==> src/rtl/uart_pkg.sv <==
// uart_pkg: shared types and constants for the UART transmit arbiter.
//   arb_state_e      - arbiter FSM states (TAG is used only when UART_ARB_TAG_EN is defined)
//   BYTE_W           - UART byte width
//   TAG_BASE_DEFAULT - default tag byte for requester 0
//   grant_w()        - width of a requester index, never less than 1
package uart_pkg;

    typedef enum logic [1:0] {IDLE, TAG, DATA} arb_state_e;

    localparam int BYTE_W = 8;
    localparam logic [BYTE_W-1:0] TAG_BASE_DEFAULT = 8'h30;

    function automatic int grant_w(input int n);
        return (n > 2) ? $clog2(n) : 1;
    endfunction

endpackage

==> src/rtl/rr_picker.sv <==
// rr_picker: combinational rotate-priority encoder for round-robin arbiters.
//   req - request vector (N bits)
//   ptr - index that has the highest priority this cycle
//   idx - first requester with req set, searching upward from ptr with wrap
//   any - at least one request is set
module rr_picker
    import uart_pkg::*;
#(
    parameter int N = 3,
    parameter int W = grant_w(N)
) (
    input  logic [N-1:0] req,
    input  logic [W-1:0] ptr,
    output logic [W-1:0] idx,
    output logic         any
);

    localparam logic [W:0] N_L = (W+1)'(N);

    logic [N-1:0] rot;
    logic [W-1:0] off;
    logic [W:0]   sum;

    // Rotating the request vector right by ptr turns the search into a plain
    // lowest-set-bit priority encode; the offset is then rotated back.
    always_comb begin
        rot = N'({req, req} >> ptr);
        off = '0;
        for (int k = N - 1; k >= 0; k--) begin
            if (rot[k]) off = W'(k);
        end
        sum = {1'b0, ptr} + {1'b0, off};
        idx = (sum >= N_L) ? W'(sum - N_L) : W'(sum);
        any = |req;
    end

endmodule

==> src/rtl/uart_tx_arbiter.sv <==
// uart_tx_arbiter: shares the UART TX FIFO write port among NUM_REQ requesters,
// round-robin at message granularity, with a stall watchdog on the owner.
//   clock, reset_n     - system clock, asynchronous active-low reset
//   req_valid/req_data/req_last/req_ready - per-requester byte handshake
//   tx_fifo_full       - UART TX FIFO full (stalls only)
//   tx_fifo_data_in/tx_fifo_write_en      - registered FIFO write port
//   grant_id, busy     - current owner and message-in-progress flag
//   timeout_pulse      - one-cycle pulse when the watchdog revokes a grant
// Optional feature: define UART_ARB_TAG_EN to prefix each message with the
// owner's tag byte TAG_BASE+grant_id.
module uart_tx_arbiter
    import uart_pkg::*;
#(
    parameter int NUM_REQ = 3,
    parameter int STALL_TIMEOUT = 1024
`ifdef UART_ARB_TAG_EN
    ,
    parameter logic [BYTE_W-1:0] TAG_BASE = TAG_BASE_DEFAULT
`endif
) (
    input  logic                       clock,
    input  logic                       reset_n,
    input  logic [NUM_REQ-1:0]         req_valid,
    input  logic [BYTE_W*NUM_REQ-1:0]  req_data,
    input  logic [NUM_REQ-1:0]         req_last,
    output logic [NUM_REQ-1:0]         req_ready,
    input  logic                       tx_fifo_full,
    output logic [BYTE_W-1:0]          tx_fifo_data_in,
    output logic                       tx_fifo_write_en,
    output logic [2:0]                 grant_id,
    output logic                       busy,
    output logic                       timeout_pulse
);

    localparam int GW = grant_w(NUM_REQ);
    localparam int CW = $clog2(STALL_TIMEOUT);
    localparam logic [CW-1:0] STALL_MAX = CW'(STALL_TIMEOUT - 1);
    localparam logic [GW-1:0] LAST_ID = GW'(NUM_REQ - 1);
    localparam logic [NUM_REQ-1:0] ONE = NUM_REQ'(1);

    arb_state_e        state_q, state_d;
    logic [GW-1:0]     grant_q, grant_d;
    logic [GW-1:0]     rr_ptr_q, rr_ptr_d;
    logic [CW-1:0]     stall_q, stall_d;
    logic              wr_en_q, wr_en_d;
    logic [BYTE_W-1:0] data_q, data_d;
    logic              timeout_q, timeout_d;

    logic [GW-1:0]     pick_idx;
    logic              pick_any;
    logic              slot_ok;
    logic              owner_valid;
    logic              owner_last;
    logic [BYTE_W-1:0] owner_data;
    logic [GW-1:0]     next_ptr;

    rr_picker #(.N(NUM_REQ), .W(GW)) u_picker (
        .req (req_valid),
        .ptr (rr_ptr_q),
        .idx (pick_idx),
        .any (pick_any)
    );

    // A write is never issued right after another, so a full flag that
    // updates one cycle after a write cannot be overrun.
    assign slot_ok     = !tx_fifo_full && !wr_en_q;
    assign owner_valid = req_valid[grant_q];
    assign owner_last  = req_last[grant_q];
    assign owner_data  = req_data[{grant_q, 3'b000} +: BYTE_W];
    assign next_ptr    = (grant_q == LAST_ID) ? '0 : grant_q + 1'b1;

    always_comb begin
        state_d   = state_q;
        grant_d   = grant_q;
        rr_ptr_d  = rr_ptr_q;
        stall_d   = stall_q;
        wr_en_d   = 1'b0;
        data_d    = data_q;
        timeout_d = 1'b0;
        req_ready = '0;
        case (state_q)
            IDLE: begin
                if (pick_any) begin
                    grant_d = pick_idx;
                    stall_d = '0;
`ifdef UART_ARB_TAG_EN
                    state_d = TAG;
`else
                    state_d = DATA;
`endif
                end
            end
`ifdef UART_ARB_TAG_EN
            TAG: begin
                if (slot_ok) begin
                    wr_en_d = 1'b1;
                    data_d  = TAG_BASE + BYTE_W'(grant_q);
                    state_d = DATA;
                end
            end
`endif
            DATA: begin
                req_ready = slot_ok ? ONE << grant_q : '0;
                // Any owner-valid cycle clears the watchdog, even one held
                // off by a full FIFO; a last byte therefore always beats expiry.
                if (owner_valid) begin
                    stall_d = '0;
                    if (slot_ok) begin
                        wr_en_d = 1'b1;
                        data_d  = owner_data;
                        if (owner_last) begin
                            state_d  = IDLE;
                            rr_ptr_d = next_ptr;
                        end
                    end
                end else if (stall_q == STALL_MAX) begin
                    timeout_d = 1'b1;
                    state_d   = IDLE;
                    rr_ptr_d  = next_ptr;
                    stall_d   = '0;
                end else begin
                    stall_d = stall_q + 1'b1;
                end
            end
            default: state_d = IDLE;
        endcase
    end

    always_ff @(posedge clock or negedge reset_n) begin
        if (!reset_n) begin
            state_q   <= IDLE;
            grant_q   <= '0;
            rr_ptr_q  <= '0;
            stall_q   <= '0;
            wr_en_q   <= 1'b0;
            data_q    <= '0;
            timeout_q <= 1'b0;
        end else begin
            state_q   <= state_d;
            grant_q   <= grant_d;
            rr_ptr_q  <= rr_ptr_d;
            stall_q   <= stall_d;
            wr_en_q   <= wr_en_d;
            data_q    <= data_d;
            timeout_q <= timeout_d;
        end
    end

    assign tx_fifo_write_en = wr_en_q;
    assign tx_fifo_data_in  = data_q;
    assign grant_id         = 3'(grant_q);
    assign busy             = (state_q != IDLE);
    assign timeout_pulse    = timeout_q;

endmodule
==> config.mk <==
export PLATFORM = ihp-sg13g2
export DESIGN_NAME = uart_tx_arbiter
export DESIGN_NICKNAME = d
export VERILOG_FILES = /design/src/rtl/uart_pkg.sv /design/src/rtl/rr_picker.sv /design/src/rtl/uart_tx_arbiter.sv
export SDC_FILE = /design/constraint.sdc
export NUM_CORES = 1
export LEC_CHECK = 0
export ABC_AREA = 1
export BUFFER_PORTS_ARGS = -buffer_cell sg13g2_buf_2
export CAP_MARGIN = 20
export CORE_ASPECT_RATIO = 1.4
export CORE_MARGIN = 24
export CORE_UTILIZATION = 48
export CTS_BUF_LIST = sg13g2_buf_4
export DETAILED_ROUTE_END_ITERATION = 16
export PLACE_DENSITY_LB_ADDON = 0.15
export REMOVE_ABC_BUFFERS = 1
export SLEW_MARGIN = 5
export SYNTH_ARGS = -nofsm -noshare
export SYNTH_HDL_FRONTEND = slang
export SYNTH_SLANG_ARGS = --single-unit
==> constraint.sdc <==
create_clock -name clock -period 1.2 [get_ports clock]
set_clock_uncertainty 0.2 [all_clocks]
set_input_delay 0.24 -clock clock [delete_from_list [all_inputs] [get_ports clock]]
set_output_delay 0.24 -clock clock [all_outputs]
set_load 0.05 [all_outputs]
# Yosys cells after proc, flatten, opt, wreduce, memory -nomap -nowiden
# Cells that the tools add are included.
# classes
add_sub_neg,4
order_cmp,2
n_eq_ne,9
n_shift,3
mux,31
n_reduce_logical,13
# ops
operator,count
10-bit 2-to-1 mux,3
2-bit 2-to-1 mux,14
24-bit by 6-bit indexed part select with 8-bit output,1
10-bit case mux with 2 select lines,1
"10-bit by 1-bit adder with 10-bit output, second input constant",1
"10-bit == test, second input constant",1
"3-bit inequality test, second input constant",3
1-bit 2-to-1 mux,8
4-bit AND reduction,2
3-bit 2-to-1 mux,2
2-bit nonzero test,3
6-bit by 2-bit right shift with 3-bit output,1
1-bit binary-select mux with 2-bit select,2
"2-bit == test, second input constant",2
"2-bit inequality test, second input constant",2
2-bit case mux with 2 select lines,1
2-bit AND reduction,2
2-bit by 2-bit adder with 3-bit output,1
"3-bit by 2-bit greater-or-equal comparator with 1-bit output, second input constant",1
"2-bit by 3-bit < comparator with 1-bit output, second input constant",1
3-bit AND reduction,1
3-bit OR reduction,1
"1-bit by 2-bit left shift with 3-bit output, first input constant",1
"2-bit by 1-bit adder with 2-bit output, second input constant",1
5 further kinds,6
# word_totals
reg_bits,26
in_bits,33
output_inout_bits,17
word_cells,69

# Longest topological paths before layout
# Gate-level depths: netlist of run 1.
# depth
ltp_word,7
mapped_depth,13
ltp_nobuf,13

# Modules after synthesis
# From an unflattened synthesis of run 1, not the netlist that was laid out.
# hier_totals
cells_unflattened,181
hier_area_um2,2609.1
# by_module_without_submodules
module,n_inst,cells_each,area_each_um2
uart_tx_arbiter,1,147,2300.6
rr_picker,1,34,308.4

# Worst setup path before layout of run 1
# Ideal clock, no wire load.
# synth_timing
path_type,reg-to-output
startpoint,reg grant_q[0]
endpoint,out req_ready[1]
t_arrival_ns,1.041
required_ns,0.760
path_slack_ns,-0.281
stages_incl_launch_ff,5
n_path_buf,1
cell_sequence,dfrbpq_1 > inv_2 > nor2_2 > buf_1 > nor2b_1
# synth_between
elab_chain_cells,3
# synth_rtl
element,line_no,rtl
"start, declared",uart_tx_arbiter.sv:42,"logic [GW-1:0] grant_q, grant_d;"
"start signal, assigned",uart_tx_arbiter.sv:140,grant_q <= grant_d;
1-bit by 2-bit left shift with 3-bit output,uart_tx_arbiter.sv:103,req_ready = slot_ok ? ONE << grant_q : '0;
3-bit 2-to-1 mux,uart_tx_arbiter.sv:103,
3-bit 2-to-1 mux,uart_tx_arbiter.sv:81,case (state_q)
"end, declared",uart_tx_arbiter.sv:26,"output logic [NUM_REQ-1:0] req_ready,"
# Every way passes these cells.

# Final worst setup path of run 1
# layout_timing
startpoint,reg grant_q[0]
endpoint,reg data_q[3] (netlist: tx_fifo_data_in[3])
# layout_between
elab_chain_cells,3
elab_cells_between_ends,4
cone_classes,1 x shift; 2 x mux; 1 x reduce/logical
# layout_rtl
element,line_no,rtl
branches (longest 3 deep; another with 24-bit by 6-bit indexed part select with 8-bit output),-,
"end signal, assigned",uart_tx_arbiter.sv:144,data_q <= data_d;
"end, declared",uart_tx_arbiter.sv:46,"logic [BYTE_W-1:0] data_q, data_d;"
# Several ways; the timed one is not identified. The select of a mux whose other input is x is not followed.
# A chain may end at the register's enable or synchronous reset.

==> impl_metrics.json, run 1 <==
{
  "crit_family": "compound AO/OA/AOI/OAI gates",
  "drt_iter0_drc": 115,
  "combinationalPowerShare_pct": 50.3,
  "p_seq_share_pct": 40.8,
  "drv_cap": 0,
  "critical-path-max-stage-delay_ps": 280,
  "drc_errors": 0,
  "required_ps": 1070,
  "min_period_over_period_pct": 111,
  "drive_above_1_share_pct": 42.4,
  "swShare_pct": 38.3,
  "crit_top_cell": "buf_1",
  "synth-compound-area-share_pct": 12.3,
  "multiInputGateArea_mm2": 0.00134,
  "grt_overflow": 0,
  "status": "finished, violations left",
  "post_drt_wl_per_cell_um": 22.5,
  "slowest_stage": "a221oi_1",
  "synthSimpleGateAreaFrac_pct": 33.1,
  "rsz0062_at_grt": "yes",
  "layout_setup_ws_ps": -128,
  "finalSetupViolCount": 21,
  "via_per_inst": 5.41,
  "place_area_mm2": 0.00335,
  "port_buffers": 48,
  "grt_pass1_wl_mm": 9.95,
  "synth_mux_area_share_pct": 0,
  "tap_cells": 0,
  "fin_tns_setup_ps": -1290,
  "cp_cell_sequence": "nor2_2 -> buf_1 -> buf_1 -> buf_1 -> a221oi_1 -> a21oi_2",
  "synthesis.instances": 192,
  "postSynthAreaPerCell_um2": 13.7,
  "synth_comb_area_leader": "simple AND/OR/NAND/NOR gates",
  "vias": 1635,
  "track_usage_pct": 6.10,
  "clock-sinks": 25,
  "die-area_mm2": 0.0150,
  "rows": 22,
  "yosys.cell_count.top_type": "nand2_1",
  "area_delta_synth_final_pct": 45.9,
  "relSlewSlack_pct": 90.2,
  "fill_cells": 264,
  "firstDrtPassIters": 4,
  "path_buf_inv": 3,
  "cts-root-buf": "buf_4",
  "synth_xor_area_share_pct": 0,
  "drv_fanout": 0,
  "max_freq_mhz": 753,
  "min_period_ps": 1330,
  "seq_area_frac_synth_pct": 46.5,
  "synth_ff_type": "dfrbpq_1",
  "dp_hpwl_mm": 5.00,
  "final_core_utilization_pct": 74.1,
  "grt_start_max_net_pins": 9,
  "die_h_um": 136,
  "yosysWarnings": 1,
  "hold_viol": 0,
  "final_nets": 334,
  "synth_area_mm2": 0.00263,
  "antenna_found_initial": 0,
  "pin_count": 50,
  "clkTransAtPathRegs_ps": 60,
  "core_area_mm2": 0.00519,
  "dp_slack_ps": -130,
  "cts_max_path_buffers": 2,
  "slew_violations": 0,
  "drt-total-wl_mm": 6.80,
  "initial_core_util_pct": 50.8,
  "htree_levels": 2,
  "ys_top_cells_by_area": "dfrbpq_1 46%, nand2_1 11%, nor2_1 6.9%",
  "power_mw": 4.05,
  "register_area_mm2": 0.00123,
  "ys_types": 25,
  "n_antenna_cell": 0,
  "power.leakage_nw": 109,
  "hold_class": "input port to asynchronous set/reset pin",
  "cellPowerDensity_mw_per_mm2": 1050,
  "crit_fanout": 8,
  "clkPwrFrac_pct": 8.8,
  "internal_power_mw": 2.50,
  "synth_common_cells": "40 x nand2_1, 25 x dfrbpq_1, 25 x nor2_1",
  "synth_seq_cells": 25,
  "worstMarginPinSlew_ps": 245,
  "end_kind": "flip-flop",
  "startpoint_type": "flip-flop",
  "cts_tree": "built",
  "synth_top_cell_area_share_pct": 46.5,
  "clock_latency_ps": 200,
  "switchingPower_mw": 1.55,
  "violations": "setup timing",
  "cp.arrival_ps": 1200,
  "grt_pass1_vias": 1565,
  "ant_nets": 0,
  "yosys.area.top_type": "dfrbpq_1",
  "critPathKind": "flip-flop to flip-flop",
  "vdd_ir_drop_max_uv": 11500,
  "die_w_um": 111,
  "final_area_mm2": 0.00384,
  "gp_congestion": 0.578,
  "cts_buffers": 5
}
[per-stage QoR]
step                cells  hold WS (ps)
floorplan             187          59.8
detailed placement    279          89.5
CTS                   293          59.2
finish                302          62.9
global placement      279          76.4
global route          302          61.4
[what timing repair did]
| item | 4_1_cts | 5_1_grt |
|---|---|---|
| setup buffers | 6 | 14 |
| setup endpoints to repair | 23 | 28 |
| cloned | 0 | 0 |
| pin swaps | 3 | 12 |
| hold buffers | 0 | 0 |
| resized for setup | 33 | 37 |
[path summary, 6_finish.rpt]
check                                       start                        endpoint  slack, ps  cells after the start
setup reg to reg           grant_q[0]$_DFFE_PN0P_  tx_fifo_data_in[3]$_DFFE_PN0P_       -130                      6
setup / recovery           grant_q[0]$_DFFE_PN0P_  tx_fifo_data_in[3]$_DFFE_PN0P_       -130                      6
max in group asynchronous                 reset_n  tx_fifo_data_in[7]$_DFFE_PN0P_        430                      2
hold reg to reg            stall_q[4]$_DFFE_PN0P_          stall_q[4]$_DFFE_PN0P_        100                      2
hold / removal                            reset_n          stall_q[8]$_DFFE_PN0P_         60                      1
min in group clock                   req_data[15]  tx_fifo_data_in[7]$_DFFE_PN0P_         90                      3
[routing by layer]
| metal | wire length [um] | global-route usage, % | part of all wire (%) |
|---|---|---|---|
| Metal3 | 2630 | 8.48 | 39 |
| Metal5 | 0 | 0 | 0 |
| Metal4 | 247 | 0 | 3.6 |
| Metal2 | 3920 | 17.1 | 58 |
[cell type report]
class                           count  share of cell area [%]
Clock buffer                        5                    1.89
Sequential cell                    25                    32.1
Multi-Input combinational cell    134                    34.9
Clock inverter                      3                   0.425
Timing Repair Buffer              107                    26.0
Tie cell                            1                   0.189
Inverter                           27                    4.44
[layout by cell type, fill, tap and decap left out]
cell type	instances
nor2b_1	8
a21oi_2	12
buf_2	56
buf_8	7
nor2_2	19
a22oi_1	1
nor4_2	1
a21oi_1	5
inv_4	2
tielo	1
o21ai_1	4
nand2b_1	1
dfrbpq_1	20
nor3_1	2
inv_2	7
inv_1	21
dfrbpq_2	5
nor3_2	4
nand2_1	36
buf_1	43
or2_1	1
a221oi_1	8
buf_4	6
nor2_1	10
nand3_1	10
nand4_1	2
nand2_2	7
nor2b_2	2
and2_1	1
[sequential cells by signal, summed over array words and instances (netlist names)]
| signal | count |
|---|---|
| state_q | 1 |
| tx_fifo_write_en | 1 |
| timeout_pulse | 1 |
| rr_ptr_q | 2 |
| tx_fifo_data_in | 8 |
| grant_q | 2 |
| stall_q | 10 |
[power groups by stage]
stage | sequential [mW] | clock (mW) | combinational (mW)
finish | 1.65 | 0.358 | 2.04
global placement | 1.62 | 0 | 1.58
CTS | 1.62 | 0.364 | 1.79
floorplan | 1.91 | 0 | 0.724
detailed placement | 1.63 | 0 | 1.59
global route | 1.68 | 0.397 | 2.22
[cell families after synthesis]
logic type | count (synthesis)
and+or+nand+nor | 104
buffers and inverters | 32
AOI/OAI and AO/OA | 30
DFF | 25
other | 1
No activity file was read; power rests on OpenSTA's default activity.
==> run 2, diff against run 1 <==
TNS_END_PERCENT = 30   (was not set)
==> impl_metrics.json, run 2 (synthesis results as in run 1) <==
{
  "combinationalPowerShare_pct": 49.9,
  "layout.cells.non_filler": 299,
  "dp.cells": 279,
  "rsz0062_at_grt": "yes",
  "cts_max_path_buffers": 2,
  "crit_top_cell": "nor2_2",
  "slowest_stage": "dfrbpq_2",
  "whs_ps": 63.1,
  "required_ps": 1070,
  "track_usage_pct": 5.89,
  "layout_setup_ws_ps": -89.9,
  "initial_core_util_pct": 50.8,
  "startpoint_type": "flip-flop",
  "cp_cell_sequence": "nor2_2 -> inv_2 -> o21ai_1 -> inv_1 -> nor2_2 -> buf_8 -> nor2_2 -> a21oi_2",
  "startpoint": "grant_q[0]$_DFFE_PN0P_",
  "max_freq_mhz": 775,
  "violations": "setup timing",
  "hold_class": "input port to asynchronous set/reset pin",
  "end_kind": "flip-flop",
  "ant_nets": 0,
  "area_delta_synth_final_pct": 44.6,
  "final_nets": 331,
  "clock_latency_ps": 200,
  "clkPwrFrac_pct": 8.8,
  "post_drt_wl_per_cell_um": 22.0,
  "crit_fanout": 7,
  "htree_levels": 2,
  "fin_tns_setup_ps": -1070,
  "rows": 22,
  "drt_iter0_drc": 107,
  "dp_slack_ps": -130,
  "pin_count": 50,
  "switchingPower_mw": 1.53,
  "cellPowerDensity_mw_per_mm2": 1050,
  "core_area_mm2": 0.00519,
  "relSlewSlack_pct": 90.9,
  "via_per_inst": 5.37,
  "drt-total-wl_mm": 6.58,
  "clock-sinks": 25,
  "min_period_over_period_pct": 107,
  "critPathKind": "flip-flop to flip-flop",
  "final_cell_mix": "53 x buf_2, 43 x buf_1, 31 x nand2_1, 19 x inv_1, 19 x dfrbpq_1",
  "vdd_ir_drop_max_uv": 10200,
  "finalSetupViolCount": 20,
  "drv_fanout": 0,
  "die_h_um": 136,
  "antenna_found_initial": 0,
  "slew_violations": 0,
  "cts-root-buf": "buf_4",
  "firstDrtPassIters": 4,
  "mostFrequentLayoutCell": "buf_2",
  "port_buffers": 48,
  "swShare_pct": 38.3,
  "cts_hold_buf": 0,
  "final_core_utilization_pct": 73.4,
  "critical-path-max-stage-delay_ps": 210,
  "cp.arrival_ps": 1160,
  "r2r-start": "grant_q[0]$_DFFE_PN0P_",
  "n_antenna_cell": 0,
  "vias": 1607,
  "status": "finished, violations left",
  "drv_cap": 0,
  "grt_start_max_net_pins": 9,
  "die-area_mm2": 0.0150,
  "min_period_ps": 1290,
  "internal_power_mw": 2.48,
  "clkTransAtPathRegs_ps": 50,
  "largest_register_ff_count": 10,
  "drc_errors": 0,
  "cts_tree": "built",
  "hold_viol": 0,
  "grt_overflow": 0,
  "p_seq_share_pct": 41.2,
  "grt_pass1_wl_mm": 9.63,
  "cts_buffers": 5,
  "tap_cells": 0,
  "drive_above_1_share_pct": 43.5,
  "power.leakage_nw": 113,
  "worstMarginPinSlew_ps": 228,
  "largest_register": "stall_q",
  "gp_congestion": 0.578,
  "grt_pass1_vias": 1524,
  "die_w_um": 111,
  "dp_hpwl_mm": 5.00
}
run 2: final timing paths:
path,endpoint,slack (ps),cells after the start
min,stall_q[8]$_DFFE_PN0P_,60,1
max reg2reg,tx_fifo_data_in[3]$_DFFE_PN0P_,-90,8
min in group clock,tx_fifo_data_in[7]$_DFFE_PN0P_,90,3
max,tx_fifo_data_in[3]$_DFFE_PN0P_,-90,8
min reg2reg,tx_fifo_data_in[7]$_DFFE_PN0P_,100,2
max in group asynchronous,tx_fifo_data_in[7]$_DFFE_PN0P_,440,2
run 2: what timing repair did:
item                       4_1_cts  5_1_grt
pin swaps                        1       11
resized for setup               27       43
setup buffers                    2       10
setup endpoints to repair       23       28
run 2: power by group through the flow:
stage	registers (mW)	clock network (mW)	logic [mW]
floorplan	1.91	0	0.724
global placement	1.62	0	1.58
detailed placement	1.63	0	1.59
CTS	1.62	0.364	1.74
global route	1.68	0.395	2.18
finish	1.65	0.354	2.00
run 2: worst max-delay path, delay by kind of cell (launching register included):
family / cells / cell delay, ps
flip-flops: 1 / 210
AO/OA/AOI/OAI: 2 / 220
AND/OR/NAND/NOR: 3 / 270
buffers and inverters: 3 / 260
run 2: per-layer routing:
layer	share of wire (%)	routed length [um]	track usage (%)	up-vias
Metal1	-	-	-	859
Metal2	57	3750	16.3	707
Metal3	40	2600	8.34	41
Metal4	3.5	232	0	0
Metal5	0	0	0	-
run 2: cell type report:
type | count | area (um2)
Multi-Input combinational cell | 134 | 1340
Clock inverter | 3 | 16.3
Tie cell | 1 | 7.26
Sequential cell | 25 | 1240
Timing Repair Buffer | 104 | 963
Clock buffer | 5 | 72.6
Inverter | 27 | 171
Fill cell | 254 | 1380
run 2: metrics by stage:
stage,power [mW],instance area [um2]
after global routing,4.25,3810
after CTS,3.73,3570
after detailed placement,3.22,3350
after floorplan,2.64,2580
final,4.01,3810
after global placement,3.20,3350
==> run 3, diff against run 2 <==
PLACE_DENSITY = 0.79   (was not set)
PLACE_DENSITY_LB_ADDON = not set   (was 0.15)
==> impl_metrics.json, run 3 (synthesis results as in run 1) <==
{
  "final_core_utilization_pct": 72.0,
  "internal_power_mw": 2.45,
  "drt-metal2-wl_mm": 3.89,
  "clkTransAtPathRegs_ps": 50,
  "die_h_um": 136,
  "grt_pass1_vias": 1524,
  "ant_nets": 0,
  "vias": 1617,
  "cts_tree": "built",
  "vdd_ir_drop_max_uv": 7190,
  "drv_fanout": 0,
  "crit_family": "simple AND/OR/NAND/NOR gates",
  "max_freq_mhz": 755,
  "critical-path-max-stage-delay_ps": 220,
  "p_seq_share_pct": 41.4,
  "crit_fanout": 6,
  "power_mw": 3.95,
  "die-area_mm2": 0.0150,
  "grt_overflow": 0,
  "port_buffers": 48,
  "drv_cap": 0,
  "dr_wl_metal3_mm": 2.39,
  "gp_congestion": 0.534,
  "required_ps": 1080,
  "layout_setup_ws_ps": -125,
  "combinationalPowerShare_pct": 49.9,
  "swShare_pct": 38.0,
  "cellPowerDensity_mw_per_mm2": 1060,
  "cts-root-buf": "buf_4",
  "cts_buffers": 5,
  "switchingPower_mw": 1.50,
  "htree_levels": 2,
  "initial_core_util_pct": 50.8,
  "violations": "setup timing",
  "rows": 22,
  "r2r_cells": 13,
  "status": "finished, violations left",
  "firstDrtPassIters": 4,
  "slew_violations": 0,
  "rsz0062_at_grt": "yes",
  "via_per_inst": 5.39,
  "final_cell_mix": "53 x buf_2, 45 x buf_1, 27 x nand2_1, 22 x dfrbpq_1, 21 x inv_1",
  "track_usage_pct": 5.84,
  "drc_errors": 0,
  "grt_start_max_net_pins": 9,
  "crit_top_cell": "nand2_2",
  "relSlewSlack_pct": 92.6,
  "clock-sinks": 25,
  "min_period_ps": 1320,
  "clock_latency_ps": 190,
  "largest_register": "stall_q",
  "cp.arrival_ps": 1210,
  "cts_max_path_buffers": 2,
  "fin_tns_setup_ps": -1640,
  "antenna_found_initial": 0,
  "drive_above_1_share_pct": 38.0,
  "hold_class": "input port to asynchronous set/reset pin",
  "drt_iter0_drc": 85,
  "whs_ps": 64.8,
  "area_delta_synth_final_pct": 41.9,
  "post_drt_wl_per_cell_um": 22.1,
  "final_nets": 332,
  "dp_slack_ps": -155,
  "layout.cells.non_filler": 300,
  "min_period_over_period_pct": 110,
  "cp_cell_sequence": "inv_4 -> nand2_2 -> nor2_2 -> a21oi_2 -> o21ai_1 -> buf_1 -> nor2_2 -> inv_2 -> nand2_2 -> nor2b_2 -> inv_2 -> nand2_2 -> nand2_2",
  "drt-total-wl_mm": 6.63,
  "worstMarginPinSlew_ps": 185,
  "rrSetupSlack_ps": -120,
  "cts_hold_buf": 0,
  "core_area_mm2": 0.00519,
  "place_area_mm2": 0.00337,
  "final_area_mm2": 0.00374,
  "dp_hpwl_mm": 5.03,
  "power.leakage_nw": 114,
  "wl_metal4_um": 346,
  "pin_count": 50,
  "dp.cells": 281,
  "path_buf_inv": 4,
  "die_w_um": 111,
  "mostFrequentLayoutCell": "buf_2",
  "hold_viol": 0,
  "dr.max_layer_used": "Metal4",
  "n_antenna_cell": 0,
  "slowest_stage": "dfrbpq_2",
  "critPathKind": "flip-flop to flip-flop",
  "startpoint_type": "flip-flop",
  "clkPwrFrac_pct": 8.7,
  "tap_cells": 0,
  "finalSetupViolCount": 26,
  "end_kind": "flip-flop",
  "largest_register_ff_count": 10,
  "r2r-end": "rr_ptr_q[1]$_DFFE_PN0P_",
  "grt_pass1_wl_mm": 9.53,
  "r2r-start": "grant_q[0]$_DFFE_PN0P_"
}
[run 3: cell count changes in the layout (fill, tap and decap cells not counted), sizes merged]
| cell | delta |
|---|---|
| buf | +1 |
[run 3: timing repair]
action | 4_1_cts | 5_1_grt
hold endpoints to repair | 0 | 0
endpoints found under the setup margin | 24 | 28
setup buffers | 6 | 5
pin swaps | 1 | 12
gates resized for setup | 19 | 28
[run 3: power groups by stage]
| stage | clock, mW | combinational, mW | sequential, mW |
|---|---|---|---|
| after floorplan | 0 | 0.724 | 1.91 |
| after global placement | 0 | 1.61 | 1.62 |
| after detailed placement | 0 | 1.63 | 1.63 |
| after CTS | 0.351 | 1.75 | 1.62 |
| after global routing | 0.388 | 2.15 | 1.65 |
| final | 0.343 | 1.97 | 1.64 |
[run 3: metal layers]
layer   track usage, %  vias up
Metal3            7.93       59
Metal4               0        0
Metal1               -      852
Metal2            16.6      706
Metal5               0        -
[run 3: worst max-delay path by stage]
stage | cells after the start | slack, ps | from | end
2_1_floorplan | 8 | -270 | grant_q[1]$_DFFE_PN0P_ | tx_fifo_data_in[0]$_DFFE_PN0P_
3_3_place_gp | 14 | -110 | req_valid[1] | grant_q[0]$_DFFE_PN0P_
3_5_place_dp | 12 | -150 | req_valid[2] | rr_ptr_q[1]$_DFFE_PN0P_
4_1_cts | 5 | -60 | state_q[1]$_DFFE_PN0P_ | req_ready[0]
5_1_grt | 13 | -190 | grant_q[0]$_DFFE_PN0P_ | rr_ptr_q[0]$_DFFE_PN0P_
6_report | 13 | -120 | grant_q[0]$_DFFE_PN0P_ | rr_ptr_q[1]$_DFFE_PN0P_
[run 3: cell type report]
| class | count | area (um2) |
|---|---|---|
| Inverter | 27 | 167 |
| Clock buffer | 5 | 72.6 |
| Clock inverter | 3 | 16.3 |
| Timing Repair Buffer | 105 | 945 |
| Sequential cell | 25 | 1230 |
| Fill cell | 264 | 1450 |
| Multi-Input combinational cell | 134 | 1300 |
| Tie cell | 1 | 7.26 |
